==> src/rtl/gb_instr_sequencer.sv <==
// gb_instr_sequencer: buffers host opcodes in a FIFO and issues them to the gbprocessor
// as one-cycle valid strobes spaced GAP+1 cycles apart.
// Ports: clock, reset (async, active-high); in_instruction/in_valid/in_ready host push side;
// instruction/valid registered issue outputs; fifo_count occupancy; busy activity flag.
// Optional GB_SEQ_STATS_EN adds issued_count (wrapping) and drop_count (saturating).
module gb_instr_sequencer #(
   parameter int DEPTH = 8,
   parameter int GAP   = 3
) (
   input  logic       clock,
   input  logic       reset,
   input  logic [7:0] in_instruction,
   input  logic       in_valid,
   output logic       in_ready,
   output logic [7:0] instruction,
   output logic       valid,
   output logic [4:0] fifo_count,
   output logic       busy
`ifdef GB_SEQ_STATS_EN
   ,
   output logic [15:0] issued_count,
   output logic [7:0]  drop_count
`endif
);
   localparam int AW = $clog2(DEPTH);
   typedef enum logic [1:0] {IDLE, ISSUE, WAIT} state_t;
   state_t state_q, state_d;
   logic [AW-1:0] rd_q, wr_q;
   logic [4:0] count_q, count_d;
   logic [3:0] gap_q, gap_d;
   logic [7:0] mem [DEPTH];
   logic [7:0] instr_q, head;
   logic valid_q, push, pop;
   assign in_ready = !reset && (count_q < 5'(DEPTH));
   assign push = in_valid && in_ready;
   assign pop = (state_q == ISSUE) && (count_q != 5'd0);
   // an empty FIFO can only be entering ISSUE because of a same-edge push, so bypass it
   assign head = (count_q == 5'd0) ? in_instruction : mem[rd_q];
   assign count_d = count_q + 5'(push) - 5'(pop);
   always_comb begin
      state_d = state_q;
      gap_d = gap_q;
      case (state_q)
         IDLE: state_d = (count_q != 5'd0) ? ISSUE : IDLE;
         ISSUE: begin
            state_d = WAIT;
            gap_d = 4'(GAP);
         end
         WAIT: begin
            gap_d = gap_q - 4'd1;
            if (gap_q <= 4'd1) state_d = (count_q != 5'd0 || push) ? ISSUE : IDLE;
         end
         default: state_d = IDLE;
      endcase
   end
   // outputs are registered from the next state so valid coincides with the ISSUE cycle
   always_ff @(posedge clock or posedge reset) begin
      if (reset) begin
         state_q <= IDLE;
         rd_q <= '0;
         wr_q <= '0;
         count_q <= '0;
         gap_q <= '0;
         valid_q <= 1'b0;
         instr_q <= 8'h00;
      end else begin
         state_q <= state_d;
         rd_q <= pop ? rd_q + AW'(1) : rd_q;
         wr_q <= push ? wr_q + AW'(1) : wr_q;
         count_q <= count_d;
         gap_q <= gap_d;
         valid_q <= (state_d == ISSUE);
         instr_q <= (state_d == ISSUE) ? head : 8'h00;
      end
   end
   always_ff @(posedge clock) begin
      if (push) mem[wr_q] <= in_instruction;
   end
   assign instruction = instr_q;
   assign valid = valid_q;
   assign fifo_count = count_q;
   assign busy = (state_q != IDLE) || (count_q != 5'd0);
`ifdef GB_SEQ_STATS_EN
   logic [15:0] issued_q;
   logic [7:0] drop_q;
   always_ff @(posedge clock or posedge reset) begin
      if (reset) begin
         issued_q <= '0;
         drop_q <= '0;
      end else begin
         issued_q <= issued_q + 16'(valid_q);
         drop_q <= (in_valid && !in_ready && drop_q != 8'hFF) ? drop_q + 8'd1 : drop_q;
      end
   end
   assign issued_count = issued_q;
   assign drop_count = drop_q;
`endif
endmodule

==> config.mk <==
export PLATFORM = ihp-sg13g2
export DESIGN_NAME = gb_instr_sequencer
export DESIGN_NICKNAME = d
export VERILOG_FILES = /design/src/rtl/gb_instr_sequencer.sv
export SDC_FILE = /design/constraint.sdc
export NUM_CORES = 1
export LEC_CHECK = 0
export BUFFER_PORTS_ARGS = -buffer_cell sg13g2_buf_2
export CAP_MARGIN = 20
export CORE_ASPECT_RATIO = 0.9
export CORE_MARGIN = 25
export CORE_UTILIZATION = 45
export DETAILED_ROUTE_END_ITERATION = 7
export HOLD_SLACK_MARGIN = 0.06
export SETUP_SLACK_MARGIN = 0.02
export SYNTH_ARGS = -nofsm -noshare
export SYNTH_HDL_FRONTEND = slang
export SYNTH_SLANG_ARGS = --single-unit
export TNS_END_PERCENT = 50
==> constraint.sdc <==
create_clock -name clock -period 1.8 [get_ports clock]
set_input_delay 0.09 -clock clock [delete_from_list [all_inputs] [get_ports clock]]
set_output_delay 0.09 -clock clock [all_outputs]
set_load 0.02 [all_outputs]
==> results.yml, run 1 <==
status:
  outcome: "finished with violations"
  failed_checks: "max-fanout violations"
worst_setup_path:
  cp-start-kind: "register"
  crit_type: "register to register"
  reg2reg_slack_ns: 0.44
  rr_endpoint: "instruction[4]$_DFF_PP0_"
  cpLargestDelayFamily: "simple AND/OR/NAND/NOR gates"
  r2r_start: "fifo_count[4]$_DFF_PP0_"
  path_max_fanout: 8
  timing.critical_path.mode_cell: "buf_1"
  critical-path-max-stage-delay_ns: 0.22
  cp-end-kind: "register"
  worst-path-buf-inv: 2
  cp.arrival_ns: 1.55
  r2r_cells: 7
  crit_path_top_delay_cell: "dfrbpq_1"
  critical_path.cell_chain: "nor3_2, and2_2, buf_1, a21o_1, nand3b_1, buf_1, nor3_1"
  required_ns: 2.00
sta:
  drv_fanout: 1
  min_period_over_period_pct: 75.49
  worstMarginPinSlew_ns: 0.3413
  rsz0062_at_grt: "no"
  max_freq_ghz: 0.7359
  hold_viol: 0
  finClkSkew_ns: 0.004915
  drv_slew: 0
  setup_tns_ns: 0
  slew_headroom_pct: 86.39
  finalSetupViolations: 0
  final.min_clock_period_ns: 1.359
route:
  vias: 2509
  wl_metal4_um: 122
  drtIter0Drc: 110
  drt-metal2-wl_um: 6342
  drt-pass1-iter-count: 4
  vias_per_cell: 5.808
  routed_wl_um: 12300
  detail-route-antenna-nets: 0
  wire_per_inst_um: 28.48
  drcViolationCount: 0
  route.metal3.wl_um: 5839
hold_path:
  min-delay-start: "in_valid"
  hold_path_class: "input port to register"
  whs_path_depth: 4
  min_to: "wr_q[1]$_DFFE_PP0P_"
die:
  start_util_pct: 47.20
  fp.dieArea_um2: 31970
  row_count: 31
  core_um2: 15810
  die_w_um: 185.7
  pin_count: 27
  taps: 0
  die_h_um: 172.2
clocking:
  numCtsBuffers: 17
  cts_buffer_depth: 2
  clock-root-buffer: "buf_4"
  clock_latency_ns: 0.34
  clkSinkCount: 89
  htree_levels: 4
  postCtsSetupBuffers: 0
  cts_tree: "done"
  cts.clk_slew.worst_paths_ns: 0.03
global_routing:
  grt_start_max_net_pins: 17
  antenna_found_initial: 0
  grt_overflow: 0
  grt_use_total_pct: 5.580
  grt_first_pass_wirelength_um: 19300
  grt_pass1_vias: 2780
yosys:
  synthDistinctLibCells: 33
  synth_comb_area_leader: "multiplexers"
  syn_inst: 300
  ys_ff_latch: 89
  syn_area_um2: 7461
  yosysWarnings: 1
  yosys.area_share.simple_pct: 8.852
  yosysSeqAreaShare_pct: 58.44
  synthMuxAreaShare_pct: 25.92
  syn_area_per_cell_um2: 24.87
  synth-xor-area-share_pct: 1.946
  synth-compound-area-share_pct: 1.629
power_and_ir_drop:
  p_int_mw: 5.886
  irDropWorstVdd_uv: 9235
  leakage_nw: 491.8
  pwr-share-comb_pct: 26.6
  p_switching_mw: 1.696
  switching_share_pct: 22.37
  pwr-share-clk_pct: 15.6
  power_density_nw_per_um2: 863.4
  seqPwrFrac_pct: 57.8
placement:
  place_congestion: 0.5062
  place_inst: 400
  place.detailed.hpwl_um: 8665
  port_buffers: 26
final_layout:
  syn_to_final_growth_pct: 17.70
  final_cells: 432
  drive_above_1_share_pct: 12.73
  n_antenna_cell: 0
  fin_nets: 438
run:
  drv_cap: 0
-- placed cells by master, fill, tap and decap left out, drive strengths merged --
master,synthesis,final
dfrbpq,89,89
buf,24,78
mux2,73,73
tiehi,1,64
nor2,20,20
mux4,16,16
nor3,15,15
inv,5,12
xnor2,8,8
nand3,8,8
dlygate4sd3,0,8
nand2b,7,7
nand2,6,6
o21ai,5,5
nor2b,4,4
a21oi,3,3
a21o,3,3
nor4,3,3
xor2,2,2
a22oi,1,1
and2,1,1
or2,1,1
and4,1,1
or4,1,1
nand3b,1,1
or3,1,1
nand4,1,1
-- layer usage --
metal,GRT usage (%),vias to the layer above,part of all wire (%)
Metal1,-,1358,-
Metal2,13.69,1131,52
Metal3,9.142,20,47
Metal4,0,0,0.99
Metal5,0,-,0
-- Yosys cell counts, drive strengths merged --
library cell,n,area (um2)
nor2,20,152.4
xor2,2,29.03
mux4,16,609.6
mux2,73,1325
inv,5,27.22
tiehi,1,7.258
and2,1,10.89
nand2b,7,63.50
nand2,6,50.80
dfrbpq,89,4360
nor3,15,150.6
and4,1,14.52
xnor2,8,116.1
nor4,3,43.55
o21ai,5,45.36
or3,1,12.70
or2,1,10.89
a21o,3,38.10
nand3,8,72.58
buf,24,205.0
a21oi,3,27.22
nand3b,1,12.70
or4,1,14.52
nand4,1,10.89
a22oi,1,10.85
nor2b,4,39.92
-- through the flow --
stage / hold WS (ns) / setup slack, ns / utilization, % / cell area (um2) / total power, mW
floorplan: 0.2189 / 0.4844 / - / 7918 / 5.907
global placement: 0.2855 / 0.5015 / 52.01 / 8221 / 6.367
detailed placement: 0.2882 / 0.4408 / 52.01 / 8221 / 6.424
CTS: 0.06615 / 0.4272 / 55.56 / 8782 / 7.627
global route: 0.06946 / 0.2826 / 55.56 / 8782 / 7.962
finish: 0.06901 / 0.4411 / 55.56 / 8782 / 7.582
-- how the worst max path moves through the flow --
stage                                     to               startpoint  cells after the start
CTS                 instruction[4]$_DFF_PP0_  fifo_count[4]$_DFF_PP0_                      7
floorplan                mem[3][0]$_DFFE_PP_  fifo_count[4]$_DFF_PP0_                      6
global placement    instruction[4]$_DFF_PP0_  fifo_count[4]$_DFF_PP0_                      7
global route        instruction[4]$_DFF_PP0_  fifo_count[4]$_DFF_PP0_                      7
finish              instruction[4]$_DFF_PP0_  fifo_count[4]$_DFF_PP0_                      7
detailed placement  instruction[4]$_DFF_PP0_  fifo_count[4]$_DFF_PP0_                      7
-- logic make-up after synthesis --
| group | after synthesis |
|---|---|
| buf+inv | 29 |
| xor+xnor | 10 |
| other cells | 1 |
| compound gates | 12 |
| simple gates | 70 |
| mux | 89 |
| flops | 89 |
-- worst min-delay path: stages --
cell	delay (ns)
buf_2	0.06
and2_2	0.09
nand2_1	0.07
xnor2_1	0.06
-- sequential cells by signal, indices dropped and copies added (netlist names) --
name / flops
fifo_count: 5
gap_q: 4
instruction: 8
mem: 64
rd_q: 3
state_q: 2
wr_q: 3
-- what timing repair did --
| item | 4_1_cts | 5_1_grt |
|---|---|---|
| hold endpoints to repair | 16 | 0 |
| hold buffers | 8 | 0 |
| endpoints found under the setup margin | 0 | 0 |
| gates resized for setup | 0 | 0 |
-- power by group through the flow --
stage,registers [mW],logic (mW),clock network [mW]
3_5_place_dp,4.42,2.00,0
6_report,4.39,2.02,1.18
5_1_grt,4.47,2.20,1.29
2_1_floorplan,4.28,1.63,0
4_1_cts,4.39,2.03,1.20
3_3_place_gp,4.40,1.97,0
-- final cells by class --
class / instances / area, um2
tie cells: 64 / 464.5
fillers: 832 / 7024
clock inverters: 7 / 38.10
inverters: 5 / 27.22
clock buffers: 17 / 391.9
multi-input cells: 181 / 2861
repair buffers: 69 / 638.7
flip-flops and latches: 89 / 4360
Power figures use the tool's default switching activity.
==> run 2, diff against run 1 <==
Settings changed: ABC_AREA set to 1, PLACE_DENSITY set to 0.67.
Clock period 1.8 ns to 1.1 ns, I/O delays scaled along.
==> results.yml, run 2 <==
clocking:
  numCtsBuffers: 17
  clock_latency_ns: 0.34
  clkSinkCount: 89
  clock-root-buffer: "buf_4"
  htree_levels: 4
  cts_buffer_depth: 2
  cts_tree: "done"
  cts.clk_slew.worst_paths_ns: 0.04
route:
  drtIter0Drc: 144
  drt-pass1-iter-count: 4
  routed_wl_um: 14680
  wl_metal4_um: 164
  wire_per_inst_um: 22.59
  route.metal3.wl_um: 6952
  vias: 3519
  detail-route-antenna-nets: 0
  drt-metal2-wl_um: 7565
  vias_per_cell: 5.414
  drcViolationCount: 0
sta:
  worstMarginPinSlew_ns: 0.2285
  drv_slew: 0
  finalSetupViolations: 23
  min_period_over_period_pct: 105.6
  rsz0062_at_grt: "yes"
  finClkSkew_ns: 0.008667
  slew_headroom_pct: 90.89
  hold_viol: 0
  drv_fanout: 1
  final.min_clock_period_ns: 1.161
  setup_slack_ns: -0.06147
  max_freq_ghz: 0.8610
worst_setup_path:
  timing.critical_path.mode_cell: "nand2_1"
  critical_path.cell_chain: "nor2_1, nand3_1, buf_2, nand2_2, nand2_2, a21oi_2, nand3_1, nand2_1, nand2_1, nand2_1"
  cp-start-kind: "register"
  worst-path-buf-inv: 1
  path_max_fanout: 4
  crit_type: "register to register"
  cpLargestDelayFamily: "simple AND/OR/NAND/NOR gates"
  required_ns: 1.32
  crit_path_top_delay_cell: "dfrbpq_2"
  critical-path-max-stage-delay_ns: 0.19
  cp.arrival_ns: 1.38
  cp-end-kind: "register"
die:
  die_w_um: 186.1
  row_count: 32
  core_um2: 16370
  fp.dieArea_um2: 32090
  start_util_pct: 45.80
  die_h_um: 172.5
  pin_count: 27
  taps: 0
power_and_ir_drop:
  power_mw: 6.519
  power_density_nw_per_um2: 669.6
  seqPwrFrac_pct: 66.8
  switching_share_pct: 14.31
  pwr-share-comb_pct: 1.7
  irDropWorstVdd_uv: 7828
  p_switching_mw: 0.9329
  leakage_nw: 474.8
  pwr-share-clk_pct: 31.5
  p_int_mw: 5.586
yosys:
  syn_area_per_cell_um2: 16.66
  synth-main-ff-cell: "dfrbpq_1"
  synth.area.top_cells: "dfrbpq_1, o21ai_1, nand2_1"
  synthDistinctLibCells: 27
  yosysWarnings: 1
  synthTopCellsByCount: "nand2_1, dfrbpq_1, o21ai_1"
  yosys.area.top_type: "dfrbpq_1"
  syn_area_um2: 7499
  yosysSeqAreaShare_pct: 58.14
  yosys.cell_count.top_type: "nand2_1"
  syn_inst: 450
  synth_top_area_share_pct: 58.14
  ys_ff_latch: 89
status:
  failed_checks: "max-fanout violations, negative setup slack"
  outcome: "finished with violations"
placement:
  port_buffers: 26
  pre_cts_slack_ns: -0.06254
  place_congestion: 0.5466
  dpl_cell_area_um2: 8535
  place.detailed.hpwl_um: 10920
global_routing:
  grt_overflow: 0
  grt_pass1_vias: 3653
  grt_use_total_pct: 6.404
  grt_start_max_net_pins: 17
  grt_first_pass_wirelength_um: 23150
  antenna_found_initial: 0
final_layout:
  multiInputGateArea_um2: 2811
  n_antenna_cell: 0
  top_register: "mem"
  final_cell_area_um2: 9736
  n_fill_cell: 855
  fin_nets: 648
  largest_reg_flops: 64
  syn_to_final_growth_pct: 29.83
  final_common_cell: "dfrbpq_1"
  final_cell_mix: "dfrbpq_1, nand2_1, o21ai_1"
  drive_above_1_share_pct: 18.92
  layout.area.seq_um2: 4367
hold_path:
  hold_path_class: "input port to register"
run:
  drv_cap: 0
==> run 2: metal layers <==
layer   part of all wire, %  GRT usage [%]  up-vias
Metal1                    -              -     1889
Metal2                   52          14.78     1598
Metal3                   47          11.19       32
Metal4                  1.1              0        0
Metal5                    0              0        -
==> run 2: cell type report <==
type                    count  share of cell area (%)
inverters                  33                   2.124
tie cells                  64                   4.771
multi-input cells         309                   28.87
clock buffers              25                   4.622
repair buffers            123                   14.37
flip-flops and latches     89                   44.86
clock inverters             7                  0.3914
==> run 2: final timing paths <==
check | endpoint | slack [ns] | depth (start not counted) | startpoint
max reg2reg | fifo_count[3]$_DFF_PP0_ | -0.06 | 10 | fifo_count[3]$_DFF_PP0_
min reg2reg | mem[3][7]$_DFFE_PP_ | 0.29 | 2 | mem[3][7]$_DFFE_PP_
min | wr_q[0]$_DFFE_PP0P_ | 0.13 | 5 | in_valid
max | fifo_count[3]$_DFF_PP0_ | -0.06 | 10 | fifo_count[3]$_DFF_PP0_
min in group asynchronous | instruction[7]$_DFF_PP0_ | 0.45 | 4 | reset
max in group asynchronous | fifo_count[4]$_DFF_PP0_ | 0.18 | 6 | reset
==> run 2: tightest hold or removal path, cell delays in order <==
cell and delay (ns):
buf_2 0.06, nand3_1 0.06, buf_8 0.09, buf_1 0.10, xnor2_1 0.07
==> run 2: logic make-up (layout without fill, tap and decap cells) <==
family / Yosys count / in the layout / share of synthesized area, %
AND/OR/NAND/NOR: 187 / 187 / 20.49
AO/OA/AOI/OAI: 110 / 110 / 13.74
flip-flops: 89 / 89 / 58.14
buffers and inverters: 51 / 188 / 5.057
XOR/XNOR: 9 / 9 / 1.742
multiplexers: 3 / 3 / 0.7259
other: 1 / 64 / 0.09679
==> run 2: power by group through the flow <==
stage / Sequential [mW] / Clock [mW] / Combinational [mW]
after floorplan: 4.40 / 0 / 0.0466
after global placement: 4.40 / 0 / 0.0801
after detailed placement: 4.40 / 0 / 0.0803
after CTS: 4.35 / 2.09 / 0.107
after global routing: 4.35 / 2.23 / 0.124
final: 4.35 / 2.06 / 0.110
==> run 2: through the flow <==
| step | hold slack (ns) | cells | utilization [%] | setup TNS, ns |
|---|---|---|---|---|
| 3_5_place_dp | 0.2704 | 575 | 52.13 | -0.8367 |
| 2_1_floorplan | 0.1656 | 513 | - | 0 |
| 3_3_place_gp | 0.2735 | 575 | 52.13 | -0.1707 |
| 6_report | 0.1319 | 650 | 59.46 | -0.5042 |
| 4_1_cts | 0.1053 | 639 | 57.93 | -0.8705 |
| 5_1_grt | 0.1248 | 650 | 59.46 | -6.925 |
==> run 2: timing repair <==
action                                  in CTS  in global routing
pin swaps                                    8                 12
setup buffers                               20                 11
gates resized for setup                     27                 32
endpoints found under the setup margin      68                 82
hold endpoints to repair                    16                  0
hold buffers                                12                  0
==> run 3, diff against run 2 <==
Settings changed: SKIP_CTS_REPAIR_TIMING set to 1.
==> results.yml, run 3 (synthesis gave the netlist of run 2 again) <==
final_layout:
  top_register: "mem"
  n_fill_cell: 874
  n_antenna_cell: 0
  drive_above_1_share_pct: 18.95
  final_cell_mix: "nand2_1, dfrbpq_1, o21ai_1"
  syn_to_final_growth_pct: 27.10
  fin_nets: 626
  final_cells: 628
  final_cell_area_um2: 9531
  largest_reg_flops: 64
power_and_ir_drop:
  pwr-share-comb_pct: 1.6
  pwr-share-clk_pct: 31.7
  p_int_mw: 5.579
  p_switching_mw: 0.9403
  irDropWorstVdd_uv: 12770
  leakage_nw: 483.4
  switching_share_pct: 14.42
  power_mw: 6.519
  power_density_nw_per_um2: 684.0
  seqPwrFrac_pct: 66.7
clocking:
  clock-root-buffer: "buf_4"
  cts_tree: "done"
  htree_levels: 4
  numCtsBuffers: 17
  clock_latency_ns: 0.34
  cts_buffer_depth: 2
  cts.clk_slew.worst_paths_ns: 0.03
  clkSinkCount: 89
global_routing:
  grt_overflow: 0
  antenna_found_initial: 0
  grt_start_max_net_pins: 17
  grt_pass1_vias: 3513
  grt_use_total_pct: 6.213
  grt_first_pass_wirelength_um: 22320
sta:
  setup_slack_ns: -0.08722
  rsz0062_at_grt: "yes"
  max_freq_ghz: 0.8423
  final.min_clock_period_ns: 1.187
  drv_slew: 0
  slew_headroom_pct: 90.75
  finalSetupViolations: 34
  worstMarginPinSlew_ns: 0.2319
  drv_fanout: 1
  setup_tns_ns: -1.147
  hold_viol: 0
  min_period_over_period_pct: 107.9
  finClkSkew_ns: 0.008393
route:
  route.metal3.wl_um: 6871
  wl_metal4_um: 203
  drcViolationCount: 0
  detail-route-antenna-nets: 0
  drt-metal2-wl_um: 7239
  drtIter0Drc: 148
  routed_wl_um: 14310
  vias: 3430
  wire_per_inst_um: 22.79
  drt-pass1-iter-count: 4
  vias_per_cell: 5.462
die:
  row_count: 32
  fp.dieArea_um2: 32090
  start_util_pct: 45.80
  pin_count: 27
  die_w_um: 186.1
  taps: 0
  die_h_um: 172.5
  core_um2: 16370
hold_path:
  hold_path_class: "input port to register"
worst_setup_path:
  cp-start-kind: "register"
  path_max_fanout: 6
  critical_path.cell_chain: "nor2_2, nand3_1, buf_8, buf_1, nand3_1, a21oi_2, nand3_1, nand2_1, nand2_1, nand2_1"
  crit_type: "register to register"
  cp.arrival_ns: 1.40
  required_ns: 1.32
  crit_path_top_delay_cell: "dfrbpq_2"
  critical-path-max-stage-delay_ns: 0.20
  cp-end-kind: "register"
placement:
  port_buffers: 26
  place_inst: 575
  dpl_cell_area_um2: 8535
  place.detailed.hpwl_um: 10920
  pre_cts_slack_ns: -0.06254
  place_congestion: 0.5466
status:
  failed_checks: "max-fanout violations, negative setup slack"
  outcome: "finished with violations"
run:
  drv_cap: 0
-- run 3: cell types whose count changed in the layout (fill, tap and decap cells not counted), sizes merged --
cell / delta
buf: -19
dlygate4sd3: -3
-- run 3: final cells by class --
class                      instances  area (um2)  area share, %
inverter                          33       219.5          2.303
timing repair buffer             101        1183          12.41
clock inverter                     7       38.10         0.3998
tie                               64       464.5          4.873
clock buffer                      25       450.0          4.721
multi-input combinational        309        2807          29.45
sequential                        89        4369          45.84
-- run 3: power groups by stage --
stage / Combinational [mW] / Clock (mW) / Sequential [mW]
finish: 0.104 / 2.06 / 4.35
global route: 0.118 / 2.23 / 4.35
CTS: 0.0807 / 2.09 / 4.35
detailed placement: 0.0803 / 0 / 4.40
global placement: 0.0801 / 0 / 4.40
floorplan: 0.0466 / 0 / 4.40
-- run 3: per-stage QoR --
step | utilization (%) | hold slack, ns
global route | 58.21 | 0.08157
finish | 58.21 | 0.06923
global placement | 52.13 | 0.2735
CTS | 55.11 | -0.08448
floorplan | - | 0.1656
detailed placement | 52.13 | 0.2704
-- run 3: worst max-delay path: cells and delay by family (launching register included) --
kind	cells	cell delay, ns
AOI/OAI and AO/OA	1	0.15
DFF	1	0.20
buffers and inverters	2	0.17
and+or+nand+nor	7	0.55
-- run 3: worst paths after layout --
path / cells past startpoint / end / startpoint / slack (ns)
min in group asynchronous: 4 / instruction[7]$_DFF_PP0_ / reset / 0.44
max reg2reg: 10 / fifo_count[3]$_DFF_PP0_ / fifo_count[3]$_DFF_PP0_ / -0.09
min: 3 / mem[7][4]$_DFFE_PP_ / in_instruction[4] / 0.07
min reg2reg: 2 / mem[3][7]$_DFFE_PP_ / mem[3][7]$_DFFE_PP_ / 0.29
max in group asynchronous: 6 / fifo_count[4]$_DFF_PP0_ / reset / 0.19
max: 10 / fifo_count[3]$_DFF_PP0_ / fifo_count[3]$_DFF_PP0_ / -0.09
-- run 3: metal layers --
metal / global-route usage, % / vias to the layer above / part of all wire (%)
Metal3: 11.01 / 31 / 48
Metal2: 14.06 / 1553 / 51
Metal4: 0.08591 / 0 / 1.4
Metal1: - / 1846 / -
Metal5: 0 / - / 0
